[src/rtl/mm_pkg.sv]
// mm_pkg: shared FSM encoding, verify status codes and timing defaults for the
// MAC Merge verify/respond controller.
package mm_pkg;
    localparam int TICKS_PER_MS_DEF = 125000;

    typedef logic [2:0] state_t;
    typedef logic [2:0] status_t;

    localparam state_t ST_INIT     = 3'd0;
    localparam state_t ST_SEND     = 3'd1;
    localparam state_t ST_WAIT     = 3'd2;
    localparam state_t ST_VERIFIED = 3'd3;
    localparam state_t ST_FAILED   = 3'd4;
    localparam state_t ST_DISABLED = 3'd5;

    localparam status_t VERIFY_STATUS_INIT      = 3'd0;
    localparam status_t VERIFY_STATUS_VERIFYING = 3'd1;
    localparam status_t VERIFY_STATUS_SUCCEEDED = 3'd2;
    localparam status_t VERIFY_STATUS_FAILED    = 3'd3;
    localparam status_t VERIFY_STATUS_DISABLED  = 3'd4;

    function automatic status_t status_of(input state_t st);
        return (st == ST_SEND || st == ST_WAIT) ? VERIFY_STATUS_VERIFYING :
               st == ST_VERIFIED                ? VERIFY_STATUS_SUCCEEDED :
               st == ST_FAILED                  ? VERIFY_STATUS_FAILED :
               st == ST_DISABLED                ? VERIFY_STATUS_DISABLED :
                                                  VERIFY_STATUS_INIT;
    endfunction
endpackage

[src/rtl/mm_verify_respond_if.sv]
// mm_verify_respond_if: management, receive-process and transmit-process signals
// of the verify/respond controller; slave is the controller's view.
interface mm_verify_respond_if;
    logic       p_enable;
    logic       disable_verify;
    logic [6:0] verify_time;
    logic       link_fail;
    logic       rcv_v;
    logic       rcv_r;
    logic       tx_v_done;
    logic       tx_r_done;
    logic       send_v;
    logic       send_r;
    logic       p_active;
    logic [2:0] verify_status;
    logic [1:0] verify_cnt;

    modport master (
        output p_enable, disable_verify, verify_time, link_fail,
        output rcv_v, rcv_r, tx_v_done, tx_r_done,
        input  send_v, send_r, p_active, verify_status, verify_cnt
    );

    modport slave (
        input  p_enable, disable_verify, verify_time, link_fail,
        input  rcv_v, rcv_r, tx_v_done, tx_r_done,
        output send_v, send_r, p_active, verify_status, verify_cnt
    );
endinterface

[src/rtl/mm_ms_timer.sv]
// mm_ms_timer: loadable millisecond down-counter; the count holds verify_time
// scaled to clk ticks and drops one millisecond per prescaler wrap.
module mm_ms_timer import mm_pkg::*; #(
    parameter int TICKS_PER_MS = TICKS_PER_MS_DEF
) (
    input  logic       clk,
    input  logic       reset_n,
    input  logic       load,
    input  logic       start,
    input  logic [6:0] ms,
    output logic       done
);
    localparam int          PW    = TICKS_PER_MS > 1 ? $clog2(TICKS_PER_MS) : 1;
    localparam logic [23:0] TICKS = 24'(TICKS_PER_MS);

    logic [PW-1:0] psc_q, psc_d;
    logic [23:0]   cnt_q, cnt_d;
    logic          wrap;

    always_comb begin
        wrap  = start && psc_q == PW'(TICKS_PER_MS - 1);
        psc_d = load ? '0 : !start ? psc_q : wrap ? '0 : psc_q + 1'b1;
        // a programmed 0 ms behaves as 1 ms
        cnt_d = load ? 24'(ms == '0 ? 7'd1 : ms) * TICKS :
                wrap ? (cnt_q > TICKS ? cnt_q - TICKS : '0) : cnt_q;
    end

    always_ff @(posedge clk or negedge reset_n)
        if (!reset_n) begin
            psc_q <= '0;
            cnt_q <= '0;
        end else begin
            psc_q <= psc_d;
            cnt_q <= cnt_d;
        end

    assign done = cnt_q == '0;
endmodule

[src/rtl/mm_verify_respond.sv]
// mm_verify_respond: MAC Merge verify/respond controller; runs the verify
// handshake to decide p_active and queues respond mPackets for received verifies.
module mm_verify_respond import mm_pkg::*; #(
    parameter int TICKS_PER_MS = TICKS_PER_MS_DEF,
    parameter int VERIFY_LIMIT = 3
) (
    input  logic                clk,
    input  logic                reset_n,
    mm_verify_respond_if.slave  bus
);
    localparam logic [1:0] LIMIT = 2'(VERIFY_LIMIT);

    state_t     state_q, state_d;
    status_t    status_q, status_d;
    logic [1:0] cnt_q, cnt_d;
    logic       send_v_q, send_v_d;
    logic       send_r_q, send_r_d;
    logic       p_active_q, p_active_d;
    logic       dv_q;
    logic       timer_done;

    mm_ms_timer #(.TICKS_PER_MS(TICKS_PER_MS)) u_timer (
        .clk     (clk),
        .reset_n (reset_n),
        .load    (state_q == ST_SEND),
        .start   (state_q == ST_WAIT && !send_v_q),
        .ms      (bus.verify_time),
        .done    (timer_done)
    );

    always_comb begin
        state_d = state_q;
        if (state_q != ST_INIT && (bus.link_fail || !bus.p_enable || bus.disable_verify != dv_q))
            state_d = ST_INIT;
        else if (state_q == ST_INIT && bus.p_enable && !bus.link_fail)
            state_d = bus.disable_verify ? ST_DISABLED : ST_SEND;
        else if (state_q == ST_SEND)
            state_d = ST_WAIT;
        else if (state_q == ST_WAIT && bus.rcv_r)
            state_d = ST_VERIFIED;
        else if (state_q == ST_WAIT && timer_done)
            state_d = cnt_q < LIMIT ? ST_SEND : ST_FAILED;
        // outputs are registered images of the next state
        send_v_d   = state_d == ST_INIT ? 1'b0 : state_d == ST_SEND ? 1'b1 : send_v_q && !bus.tx_v_done;
        cnt_d      = state_d == ST_INIT ? '0 : (state_d == ST_SEND && cnt_q != LIMIT) ? cnt_q + 1'b1 : cnt_q;
        p_active_d = state_d == ST_VERIFIED || state_d == ST_DISABLED;
        status_d   = status_of(state_d);
        send_r_d   = bus.link_fail ? 1'b0 : (bus.rcv_v && bus.p_enable) ? 1'b1 : bus.tx_r_done ? 1'b0 : send_r_q;
    end

    always_ff @(posedge clk or negedge reset_n)
        if (!reset_n) begin
            state_q    <= ST_INIT;
            status_q   <= VERIFY_STATUS_INIT;
            cnt_q      <= '0;
            send_v_q   <= 1'b0;
            send_r_q   <= 1'b0;
            p_active_q <= 1'b0;
            dv_q       <= 1'b0;
        end else begin
            state_q    <= state_d;
            status_q   <= status_d;
            cnt_q      <= cnt_d;
            send_v_q   <= send_v_d;
            send_r_q   <= send_r_d;
            p_active_q <= p_active_d;
            dv_q       <= bus.disable_verify;
        end

    assign bus.send_v        = send_v_q;
    assign bus.send_r        = send_r_q;
    assign bus.p_active      = p_active_q;
    assign bus.verify_status = status_q;
    assign bus.verify_cnt    = cnt_q;
endmodule

[src/flat_wrapper.sv]
// flat-port wrapper written by rule: the top's interface ports become plain ports
module mm_verify_respond_flat import mm_pkg::*;
#(
    parameter int TICKS_PER_MS = TICKS_PER_MS_DEF,
    parameter int VERIFY_LIMIT = 3
)
  (clk, reset_n, bus_p_enable, bus_disable_verify, bus_verify_time, bus_link_fail, bus_rcv_v, bus_rcv_r, bus_tx_v_done, bus_tx_r_done, bus_send_v, bus_send_r, bus_p_active, bus_verify_status, bus_verify_cnt);
  mm_verify_respond_if bus_i ();
  input  logic clk;
  input  logic reset_n;
  input wire logic [$bits(bus_i.p_enable)-1:0] bus_p_enable;
  input wire logic [$bits(bus_i.disable_verify)-1:0] bus_disable_verify;
  input wire logic [$bits(bus_i.verify_time)-1:0] bus_verify_time;
  input wire logic [$bits(bus_i.link_fail)-1:0] bus_link_fail;
  input wire logic [$bits(bus_i.rcv_v)-1:0] bus_rcv_v;
  input wire logic [$bits(bus_i.rcv_r)-1:0] bus_rcv_r;
  input wire logic [$bits(bus_i.tx_v_done)-1:0] bus_tx_v_done;
  input wire logic [$bits(bus_i.tx_r_done)-1:0] bus_tx_r_done;
  output wire logic [$bits(bus_i.send_v)-1:0] bus_send_v;
  output wire logic [$bits(bus_i.send_r)-1:0] bus_send_r;
  output wire logic [$bits(bus_i.p_active)-1:0] bus_p_active;
  output wire logic [$bits(bus_i.verify_status)-1:0] bus_verify_status;
  output wire logic [$bits(bus_i.verify_cnt)-1:0] bus_verify_cnt;
  assign bus_i.p_enable = bus_p_enable;
  assign bus_i.disable_verify = bus_disable_verify;
  assign bus_i.verify_time = bus_verify_time;
  assign bus_i.link_fail = bus_link_fail;
  assign bus_i.rcv_v = bus_rcv_v;
  assign bus_i.rcv_r = bus_rcv_r;
  assign bus_i.tx_v_done = bus_tx_v_done;
  assign bus_i.tx_r_done = bus_tx_r_done;
  assign bus_send_v = bus_i.send_v;
  assign bus_send_r = bus_i.send_r;
  assign bus_p_active = bus_i.p_active;
  assign bus_verify_status = bus_i.verify_status;
  assign bus_verify_cnt = bus_i.verify_cnt;
  mm_verify_respond #(.TICKS_PER_MS(TICKS_PER_MS), .VERIFY_LIMIT(VERIFY_LIMIT)) u_core (.clk(clk), .reset_n(reset_n), .bus(bus_i));
endmodule
[config.mk]
export PLATFORM = asap7
export DESIGN_NAME = mm_verify_respond_flat
export DESIGN_NICKNAME = d
export VERILOG_FILES = /design/src/rtl/mm_pkg.sv /design/src/rtl/mm_verify_respond_if.sv /design/src/rtl/mm_ms_timer.sv /design/src/rtl/mm_verify_respond.sv /design/src/flat_wrapper.sv
export SDC_FILE = /design/constraint.sdc
export NUM_CORES = 1
export LEC_CHECK = 0
export BUFFER_PORTS_ARGS = -buffer_cell BUFx4_ASAP7_75t_R
export CORE_MARGIN = 1
export CORE_UTILIZATION = 25
export CORNER = BC
export DETAILED_ROUTE_END_ITERATION = 8
export PLACE_DENSITY = 0.54
export SETUP_SLACK_MARGIN = 10.0
export SKIP_LAST_GASP = 1
export SLEW_MARGIN = 20
export SYNTH_ARGS = -nofsm -noshare
export SYNTH_HDL_FRONTEND = slang
export SYNTH_SLANG_ARGS = --single-unit
[constraint.sdc]
# times in ps, capacitances in fF
create_clock -name clk -period 610 [get_ports clk]
set_clock_uncertainty 20 [all_clocks]
set_input_delay 0 -clock clk [delete_from_list [all_inputs] [get_ports clk]]
set_output_delay 0 -clock clk [all_outputs]
set_load 2 [all_outputs]
* Yosys cells after proc, flatten, opt, wreduce, memory -nomap -nowiden
Index checks and enable logic that the tools add are counted.
** Word-level totals
- Register bits after elaboration :: 53
- Latch bits :: 0
- RAM bits :: 0
- Memory bits (read-only) :: 0
- Output and inout bits :: 8
- Word-level logic and storage cells :: 77
- Memories kept :: 0
** Operators by class
- Add/subtract/negate cells :: 3
- Multipliers :: 1
- Divide/modulo/power cells :: 0
- $lt $le $gt $ge :: 2
- Eq/ne operators :: 10
- Shifts and indexed selects :: 0
- Multiplexer cells :: 25
- Bitwise logic cells :: 0
- Reductions and logical operators :: 27
** Operator list (count)
- $mux W24 :: 3
- $mux W17 :: 3
- $mux W3 :: 11
- $gt A24 B17 Y1 const B :: 1
- $logic_not A24 Y1 :: 1
- $sub A24 B17 Y24 const B :: 1
- $mul A7 B14 Y21 const B :: 1
- $add A17 B1 Y17 const B :: 1
- $eq A17 B17 Y1 const B :: 1
- $logic_and A1 B1 Y1 :: 10
- $eq A3 B2 Y1 const B :: 3
- $logic_not A7 Y1 :: 1
- $mux W7 :: 1
- $eq A3 B1 Y1 const B :: 2
- $eq A3 B3 Y1 const B :: 2
- $logic_not A3 Y1 :: 2
- $reduce_bool A2 Y1 :: 3
- $reduce_bool A3 Y1 :: 2
- $mux W1 :: 5
- $logic_not A1 Y1 :: 4
- $logic_or A1 B1 Y1 :: 4
- $mux W2 :: 2
- $add A2 B1 Y2 const B :: 1
- $lt A2 B2 Y1 const B :: 1
- 2 further kinds :: 2

* Logic depth before layout (Yosys ltp)
Gate-level depths: netlist of the first run.
- Word-level depth :: 12
- Gate-level depth with buffers :: 15

* Cells and area by module
Synthesis of the first run repeated with hierarchy kept, for this count alone.
** Unflattened totals
- Cell total of the unflattened synthesis :: 534
- Area total of the unflattened synthesis :: 68.482 um2
** By module, submodules not included
- mm_ms_timer :: times used 1, cells each 460, area each 58.626 um2, seq. area each 14.405 um2
- mm_verify_respond :: times used 1, cells each 74, area each 9.856 um2, seq. area each 4.549 um2

* Worst setup path before layout of the first run
Ideal clock, no wire load.
- Path kind :: input-to-reg
- Start point :: input bus_verify_time[2]
- End point :: register u_core.u_timer.cnt_q[22]
- Library setup time :: 15.1 ps
- Data arrival time :: 355.3 ps
- Path slack :: 219.5 ps
- Stages on the path :: 13
- Path buffers :: 2
- Cell sequence :: BUFx3 > INVx1 > FAx1 > BUFx3 > XNOR2x2 > XNOR2x2 > FAx1 > XOR2x1 > AO21x1 > OA21x2 > OR4x1 > AND5x1 > AOI21x1
** Between the ends
- Word-level cells in the longest chain between the ends :: 4
** Ends and longest elaborated chain
- from (decl) :: line flat_wrapper.sv:13 : input wire logic [$bits(bus_i.verify_time)-1:0] bus_verify_time;
- $logic_not A7 Y1 :: line mm_ms_timer.sv:24 : cnt_d = load ? 24'(ms == '0 ? 7'd1 : ms) * TICKS :
- $mux W7 (*) :: line mm_ms_timer.sv:24
- $mul A7 B14 Y21 (*) :: line mm_ms_timer.sv:24
- $mux W24 (*) :: line mm_ms_timer.sv:24
- to (signal assigned) :: line mm_ms_timer.sv:34 : cnt_q <= cnt_d;
- to (decl) :: line mm_ms_timer.sv:17 : logic [23:0] cnt_q, cnt_d;
Every way passes the cells marked *; elsewhere a longest branch is shown, timed or not.
A chain may end at the register's enable or synchronous reset.

* Final worst setup path of the first run
- Start point :: input bus_verify_time[3]
- End point :: register u_core.u_timer.cnt_q[22]
The elaborated chain is that of the path after synthesis.

==> results of run 1 <==
-- state kept, by name (all words and copies together), names as in the netlist --
register and cells:
u_core.state_q 3, u_core.bus.verify_cnt 2, u_core.bus.send_r 1, u_core.u_timer.psc_q 17, u_core.u_timer.cnt_q 21, u_core.dv_q 1
u_core.bus.verify_status 3, u_core.bus.p_active 1, u_core.bus.send_v 1
-- kinds of logic (layout without fill, tap and decap cells) --
family / count (synthesis) / count (layout) / share of synthesized area [%]
AO/OA/AOI/OAI: 132 / 132 / 22.4
XOR/XNOR: 49 / 49 / 12.0
adder cells (fa/ha/maj): 18 / 18 / 4.66
buffers and inverters: 84 / 135 / 6.99
flip-flops: 50 / 50 / 28.6
other: 1 / 50 / 0.0660
AND/OR/NAND/NOR: 180 / 180 / 25.3
-- layout by cell type (no fill, tap or decap), drive strengths merged, types with 7 or more instances in the layout --
cell type | synthesis | routed
AND2 | 38 | 38
AND3 | 28 | 28
AND4 | 9 | 9
AO21 | 42 | 42
AO221 | 12 | 12
AO32 | 7 | 7
AOI21 | 7 | 7
BUF | 20 | 70
DFFASRHQN | 50 | 50
FA | 10 | 10
INV | 64 | 65
MAJ | 8 | 8
NAND2 | 25 | 25
NOR2 | 29 | 29
OA21 | 28 | 28
OAI21 | 11 | 11
OR2 | 10 | 10
OR3 | 23 | 23
OR4 | 8 | 8
TIEHI | 1 | 50
XNOR2 | 29 | 29
XOR2 | 20 | 20
-- area by class of cell --
class,instances,area [µm²]
fill,1215,187
multi-input combinational,379,42.7
sequential,50,19.0
timing repair buffer,64,5.34
tap,120,3.50
inverter,64,2.92
tie,50,2.19
clock buffer,6,0.685
clock inverter,1,0.0729
-- path summary, 6_finish.rpt --
kind	start	endpoint	slack, ps	cells after the start
max in group asynchronous	reset_n	u_core.u_timer.cnt_q[11]	532	4
min reg2reg	u_core.u_timer.psc_q[16]	u_core.u_timer.psc_q[16]	22	1
max reg2reg	u_core.state_q[2]	u_core.u_timer.cnt_q[15]	244	9
max	bus_verify_time[3]	u_core.u_timer.cnt_q[22]	193	12
min	bus_verify_time[3]	u_core.u_timer.cnt_q[7]	3	4
min in group asynchronous	reset_n	u_core.u_timer.psc_q[0]	5	4
-- repair_timing --
action / 4_1_cts / 5_1_grt
setup buffers: 0 / 0
hold buffers: 41 / 0
hold endpoints to repair: 68 / 0
-- through the flow --
step,area [µm²],instances
final,76.3,734
after global routing,76.3,734
after CTS,76.3,734
after detailed placement,72.6,686
after global placement,72.6,686
after floorplan,68.5,563
-- Yosys cell counts (2+ instances only) --
cell type / n
AND2x2: 35
NOR2x1: 28
NAND2x1: 25
AND3x1: 27
AO221x1: 11
INVx2: 2
BUFx6f: 2
AO32x1: 7
BUFx2: 12
OA211x2: 6
AOI21x1: 7
OR3x1: 23
XNOR2x2: 24
OR2x2: 10
XNOR2x1: 5
XOR2x1: 2
OA21x2: 28
XOR2x2: 18
DFFASRHQNx1: 50
OAI22x1: 2
INVx1: 60
AND2x4: 3
NOR3x1: 2
OAI21x1: 11
AO21x1: 41
OR4x1: 8
AND5x1: 6
INVx4: 2
AOI22x1: 4
AO22x1: 6
AOI211x1: 2
FAx1: 10
AND4x1: 9
MAJx2: 8
BUFx3: 5
-- worst max-delay path: stages --
cell     delay [ps]
BUFx4            25
INVx1            32
FAx1            113
XNOR2x2          35
XNOR2x2          29
FAx1             69
XOR2x1           31
AO21x1           19
OA21x2           20
OR4x1            25
AND5x1           18
AOI21x1           9
-- report_power, final --
part | internal [mW] | switching, mW | total (mW)
Clock | 0.0281 | 0.0398 | 0.0678
Sequential | 0.155 | 0.0421 | 0.197
Combinational | 0.226 | 0.221 | 0.447
Total | 0.409 | 0.303 | 0.712
-- routing by layer --
metal / vias up / wire [µm]
M3: 164 / 621
M7: - / 0
M5: 0 / 14
M6: 0 / 0
M2: 2720 / 574
M1: 1892 / -
M4: 9 / 71
==> impl_metrics.yaml, run 1 <==
status:
  status: "complete, no violations"
timing:
  setup_viol: 0
  drv_slew: 0
  grt_setup_unrepaired: "no"
  hold-worst-slack_ps: 3.28
  timing.final.ws_setup_ps: 193
  period_minus_slack_ps: 417
  worstMarginPinSlew_ps: 173
  finalSetupTns_ps: 0
  period_share_pct: 68.4
  maxSlewHeadroom_pct: 46.1
  fmax_ghz: 2.40
  hold_viol: 0
critical_path:
  worst-setup-path-type: "primary input to flip-flop"
  cp_max_fo: 15
  required_ps: 621
  critPathArrivalTime_ps: 428
  startpoint_type: "primary input"
  end_kind: "flip-flop"
logic_synthesis:
  syn_inst: 514
  synth-warning-count: 1
  avgSynthCellArea_um2: 0.129
  synth_ff_type: "DFFASRHQNx1"
  ys_ff_latch: 50
  ys_types: 48
  synth_top_area_share_pct: 28.6
  synth_top_area_cell: "DFFASRHQNx1"
  ys_top_cells_by_area: "DFFASRHQNx1 29%, XNOR2x2 5.8%, AO21x1 5.4%, AND2x2 4.6%, XOR2x2 4.4%"
  synth_area_um2: 66.3
  synth-async-reset-ratio_pct: 100
  seq_area_frac_synth_pct: 28.6
global_route:
  grtUsagem4_pct: 1.14
  grt_overflow: 0
  grtUsageTotal_pct: 4.67
  grtUsagem3_pct: 9.00
  grt_start_max_net_pins: 51
  grt_pass1_wl_mm: 2.11
  grtUsagem2_pct: 11.7
  grt.busiest_layer: "M2"
  grt_pass1_vias: 4371
final_layout:
  drive_gt1_share_pct: 35.2
  layout-area-overhead-vs-synth_pct: 15.1
  diodes: 0
  fin_util_pct: 29.0
  layout.nets: 640
cts:
  cts_tree: "built"
  clk_pin_slew_ps: 20
  root_buffer: "BUFx4"
  clock_sinks: 50
  clk-insertion-delay-late_ps: 45
  cts.repair.resized: 0
  numCtsBuffers: 5
  clock_path_buffers: 2
  cts_max_level: 2
pwr:
  power_mw: 0.712
  p_leak_nw: 43.2
  peakVddDrop_uv: 2750
  p_per_area_nw_per_um2: 9330
die:
  rows: 60
  die_area_um2: 334
  floorplan.die.width_um: 18.3
  initial_core_util_pct: 25.2
  num_io_pins: 24
  core-area_um2: 263
  die_y_um: 18.3
worst_hold_path:
  hold_class: "primary input to flip-flop"
flow_run:
  cap_violations: 0
detailed_routing:
  wl_per_cell_um: 1.75
  wirelength_mm: 1.28
  vias_per_cell: 6.52
  drt_pass1_iterations: 4
  drcViolationCount: 0
  drtIter0Drc: 145
  ant_nets: 0
  vias: 4785
placement:
  port_buffers: 23
  routabilityCongestion: 0.536
  pre_cts_ws_ps: 145
  dp_hpwl_um: 940
No activity file was read; power rests on OpenSTA's default activity.
==> run 2, diff against run 1 <==
Clock period 610 ps to 400 ps, I/O delays scaled along.
==> impl_metrics.yaml, run 2 (synthesis gave the netlist of run 1 again) <==
status:
  status: "complete, no violations"
die:
  rows: 60
  core-area_um2: 263
  num_io_pins: 24
  initial_core_util_pct: 25.2
  die_y_um: 18.3
  die_area_um2: 334
  floorplan.die.width_um: 18.3
cts:
  post-cts-setup-buffers: 0
  cts_max_level: 2
  root_buffer: "BUFx4"
  numCtsBuffers: 5
  cts.repair.resized: 0
  clk-insertion-delay-late_ps: 44
  cts_tree: "built"
  clock_path_buffers: 2
  clock_sinks: 50
  clk_pin_slew_ps: 20
timing:
  finalSetupTns_ps: 0
  hold_viol: 0
  maxSlewHeadroom_pct: 47.7
  grt_setup_unrepaired: "no"
  period_minus_slack_ps: 349
  drv_slew: 0
  period_share_pct: 87.4
  hold-worst-slack_ps: 2.24
  fmax_ghz: 2.86
  setup_viol: 0
  worstMarginPinSlew_ps: 167
final_layout:
  largest_reg_flops: 21
  layout.nets: 645
  regMostFlops: "u_core.u_timer.cnt_q"
  layout_commonest_cell: "INVx1"
  reg_top3: "u_core.u_timer.cnt_q (21), u_core.u_timer.psc_q (17)"
  final_cell_mix: "60 x INVx1, 50 x DFFASRHQNx1, 50 x TIEHIx1"
  diodes: 0
  layout-area-overhead-vs-synth_pct: 15.9
  drive_gt1_share_pct: 35.8
global_route:
  grt_overflow: 0
  grtUsagem2_pct: 11.7
  grt_pass1_wl_mm: 2.12
  grtUsagem4_pct: 0.980
  grtUsagem3_pct: 9.23
  grt.busiest_layer: "M2"
  grt_start_max_net_pins: 51
  grtUsageTotal_pct: 4.66
  grt_pass1_vias: 4401
detailed_routing:
  vias: 4812
  ant_nets: 0
  vias_per_cell: 6.50
  wirelength_mm: 1.29
  drtIter0Drc: 112
  drt_pass1_iterations: 4
  wl_per_cell_um: 1.75
  drcViolationCount: 0
pwr:
  p_clk_share_pct: 9.1
  p_leak_nw: 43.7
  switching_share_pct: 42.6
  power_mw: 1.08
  intPower_mw: 0.621
  seqPwrFrac_pct: 27.7
  p_sw_mw: 0.462
  peakVddDrop_uv: 4900
  combPwrFrac_pct: 63.2
  p_per_area_nw_per_um2: 14100
critical_path:
  cp_max_fo: 5
  crit_buf_inv: 4
  required_ps: 411
  cp_top_family: "adder cells"
  end_kind: "flip-flop"
  critPathSlowestCell: "FAx1"
  crit_chain: "BUFx2 -> BUFx4 -> INVx1 -> FAx1 -> AND2x2 -> FAx1 -> AO221x2 -> XOR2x1 -> INVx1 -> NOR2x1 -> AO221x1 -> XOR2x2 -> AO221x1"
  worst-setup-path-type: "primary input to flip-flop"
  critPathArrivalTime_ps: 360
  startpoint_type: "primary input"
  critPathMaxStageDelay_ps: 79
worst_hold_path:
  hold_class: "primary input to flip-flop"
placement:
  dp_hpwl_um: 959
  port_buffers: 23
  routabilityCongestion: 0.537
flow_run:
  cap_violations: 0
run 2: cell count changes in the layout (fill, tap and decap cells not counted), sizes merged:
cell  previous run  this run
BUF             70        76
run 2: path summary, 6_finish.rpt:
path                                     startpoint                        to  slack, ps  depth (start not counted)
min in group asynchronous                   reset_n   u_core.u_timer.psc_q[1]          4                          4
min                              bus_verify_time[3]   u_core.u_timer.cnt_q[6]          2                          5
min reg2reg                u_core.u_timer.psc_q[16]  u_core.u_timer.psc_q[16]         23                          1
max reg2reg                       u_core.state_q[2]  u_core.u_timer.cnt_q[12]         82                          9
max in group asynchronous                   reset_n         u_core.state_q[0]        323                          4
max                              bus_verify_time[2]  u_core.u_timer.cnt_q[20]         51                         13
run 2: power groups by stage:
stage                     Clock, mW  Combinational, mW  Sequential, mW
after floorplan                   0              0.598           0.296
after global placement            0              0.669           0.306
after detailed placement          0              0.669           0.305
after CTS                     0.101              0.688           0.301
after global routing          0.106              0.718           0.305
final                        0.0981              0.685           0.301
run 2: layer usage:
| metal | routed length [µm] | up-vias |
|---|---|---|
| M4 | 65 | 5 |
| M3 | 630 | 142 |
| M5 | 11 | 0 |
| M6 | 0 | 0 |
| M2 | 585 | 2759 |
| M1 | - | 1906 |
| M7 | 0 | - |
run 2: final cells by class:
type,instances,area [µm²]
clock inverter,1,0.0729
tap,120,3.50
inverter,64,2.92
fill,1220,186
clock buffer,7,0.656
timing repair buffer,69,5.86
multi-input combinational,379,42.7
sequential,50,19.0
tie,50,2.19
run 2: tightest hold or removal path: cells and delay by family:
family          cells  cell delay (ps)
buf+inv             2               37
simple gates        1               21
compound gates      2               21
run 2: per-stage QoR:
stage | cell area (µm²) | cells | util [%] | worst slack, ps
2_1_floorplan | 68.5 | 563 | - | 10.4
3_3_place_gp | 73.5 | 697 | 27.9 | 16.0
3_5_place_dp | 73.5 | 697 | 27.9 | 9.69
4_1_cts | 76.8 | 740 | 29.2 | 50.0
5_1_grt | 76.8 | 740 | 29.2 | 38.3
6_report | 76.8 | 740 | 29.2 | 50.5
run 2: what timing repair did:
action / 4_1_cts / 5_1_grt
setup endpoints to repair: 0 / 0
hold buffers: 35 / 0
hold endpoints to repair: 68 / 0
==> run 3, diff against run 2 <==
Settings changed: BUFFER_PORTS_ARGS -buffer_cell BUFx4_ASAP7_75t_R to -buffer_cell BUFx2_ASAP7_75t_R.
==> impl_metrics.yaml, run 3 (synthesis gave the netlist of run 1 again) <==
status:
  status: "finished, violations left"
  violations: "negative hold slack"
placement:
  dpl_cell_area_um2: 72.9
  pre_cts_ws_ps: 22.0
  routabilityCongestion: 0.540
  dp_cells: 697
  port_buffers: 23
  dp_hpwl_um: 953
timing:
  timing.final.ws_setup_ps: 56.6
  setup_viol: 0
  drv_slew: 0
  period_share_pct: 85.9
  period_minus_slack_ps: 343
  maxSlewHeadroom_pct: 45.9
  worstMarginPinSlew_ps: 173
  hold_viol: 9
  grt_setup_unrepaired: "no"
  hold-worst-slack_ps: -1.33
  finalSetupTns_ps: 0
  fmax_ghz: 2.91
final_layout:
  regMostFlops: "u_core.u_timer.cnt_q"
  layout_commonest_cell: "BUFx2"
  n_fill_cell: 1217
  instances_no_fill: 750
  reg_top3: "u_core.u_timer.cnt_q (21), u_core.u_timer.psc_q (17)"
  final_cell_mix: "69 x BUFx2, 60 x INVx1, 50 x DFFASRHQNx1, 50 x TIEHIx1, 41 x AO21x1"
  drive_gt1_share_pct: 36.8
  largest_reg_flops: 21
  regArea_um2: 19.0
  final_area_um2: 77.1
  layout-area-overhead-vs-synth_pct: 16.3
  layout.nets: 655
  diodes: 0
  multi_input_area_um2: 42.7
die:
  core-area_um2: 263
  initial_core_util_pct: 25.2
  rows: 60
  floorplan.die.width_um: 18.3
  die_area_um2: 334
  num_io_pins: 24
  die_y_um: 18.3
detailed_routing:
  vias: 4904
  drcViolationCount: 0
  ant_nets: 0
  drt_pass1_iterations: 4
  wl_per_cell_um: 1.74
  wirelength_mm: 1.31
  vias_per_cell: 6.54
  drtIter0Drc: 133
global_route:
  grt_pass1_wl_mm: 2.13
  grt_start_max_net_pins: 51
  grtUsageTotal_pct: 4.69
  grt_pass1_vias: 4365
  grt_overflow: 0
cts:
  clock_sinks: 50
  clk-insertion-delay-late_ps: 45
  cts_max_level: 2
  clk_pin_slew_ps: 20
  root_buffer: "BUFx4"
  clock_path_buffers: 2
  post-cts-setup-buffers: 0
  cts_tree: "built"
  numCtsBuffers: 5
critical_path:
  worst-setup-path-type: "primary input to flip-flop"
  critPathMaxStageDelay_ps: 69
  critPathSlowestCell: "FAx1"
  cp_max_fo: 6
  crit_chain: "BUFx2 -> BUFx2 -> INVx1 -> FAx1 -> BUFx3 -> AND2x2 -> FAx1 -> AO221x2 -> XOR2x1 -> INVx1 -> NOR2x1 -> AO221x1 -> XOR2x2 -> AO221x1"
  startpoint_type: "primary input"
  end_kind: "flip-flop"
  required_ps: 412
  critPathArrivalTime_ps: 355
pwr:
  power_mw: 1.10
  p_per_area_nw_per_um2: 14300
  peakVddDrop_uv: 5760
  p_leak_nw: 43.7
worst_hold_path:
  hold_class: "primary input to async pin"
flow_run:
  cap_violations: 0
run 3: cell types whose count changed in the layout (fill, tap and decap cells not counted), sizes merged:
cell	delta
BUF	+11
INV	-1
run 3: worst max-delay path: cells and delay by family:
| kind | cells | cell delay [ps] |
|---|---|---|
| adders and majority gates | 2 | 116 |
| and+or+nand+nor | 2 | 31 |
| xor gates and xnor gates | 2 | 46 |
| AOI/OAI and AO/OA | 3 | 85 |
| buffers and inverters | 5 | 77 |
run 3: area by class of cell:
| type | instances | share of cell area, % |
|---|---|---|
| inverters | 64 | 3.78 |
| flip-flops and latches | 50 | 24.6 |
| tie cells | 50 | 2.84 |
| well taps | 120 | 4.54 |
| repair buffers | 79 | 7.67 |
| multi-input cells | 379 | 55.3 |
| clock buffers | 8 | 1.29 |
run 3: path summary, 6_finish.rpt:
check	from	end	slack [ps]	cells after the start
setup / recovery	bus_verify_time[2]	u_core.u_timer.cnt_q[20]	57	14
hold / removal	reset_n	u_core.u_timer.psc_q[0]	-1	4
setup reg to reg	u_core.state_q[2]	u_core.u_timer.cnt_q[12]	82	9
hold reg to reg	u_core.u_timer.psc_q[16]	u_core.u_timer.psc_q[16]	23	1
max in group asynchronous	reset_n	u_core.u_timer.cnt_q[9]	323	4
min in group clk	bus_verify_time[3]	u_core.u_timer.cnt_q[6]	7	7
run 3: where the power goes:
group          internal, mW  leakage (nW)  switching [mW]
Combinational         0.343          37.3           0.338
Clock                0.0613         0.805          0.0596
Sequential            0.236          5.52          0.0654
Total                 0.641          43.7           0.463
run 3: metal layers:
layer  up-vias  part of all wire [%]  global-route usage, %  wire (µm)
M7           -                     0                      0          0
M6           0                     0                      0          0
M5           0                  0.84                  0.715         11
M4          11                   6.3                   1.10         83
M3         202                    50                   9.48        658
M2        2766                    42                   11.5        554
M1        1925                     -                      -          -
run 3: repair_timing:
item                      4_1_cts  5_1_grt
gates resized for setup         0        0
hold endpoints to repair       67        0
hold buffers                   45        0
run 3: stage by stage:
| stage | util [%] | hold slack (ps) |
|---|---|---|
| floorplan | - | -36.9 |
| global placement | 27.7 | -15.5 |
| detailed placement | 27.7 | -15.7 |
| CTS | 29.3 | 4.86 |
| global route | 29.3 | 5.59 |
| finish | 29.3 | -1.33 |
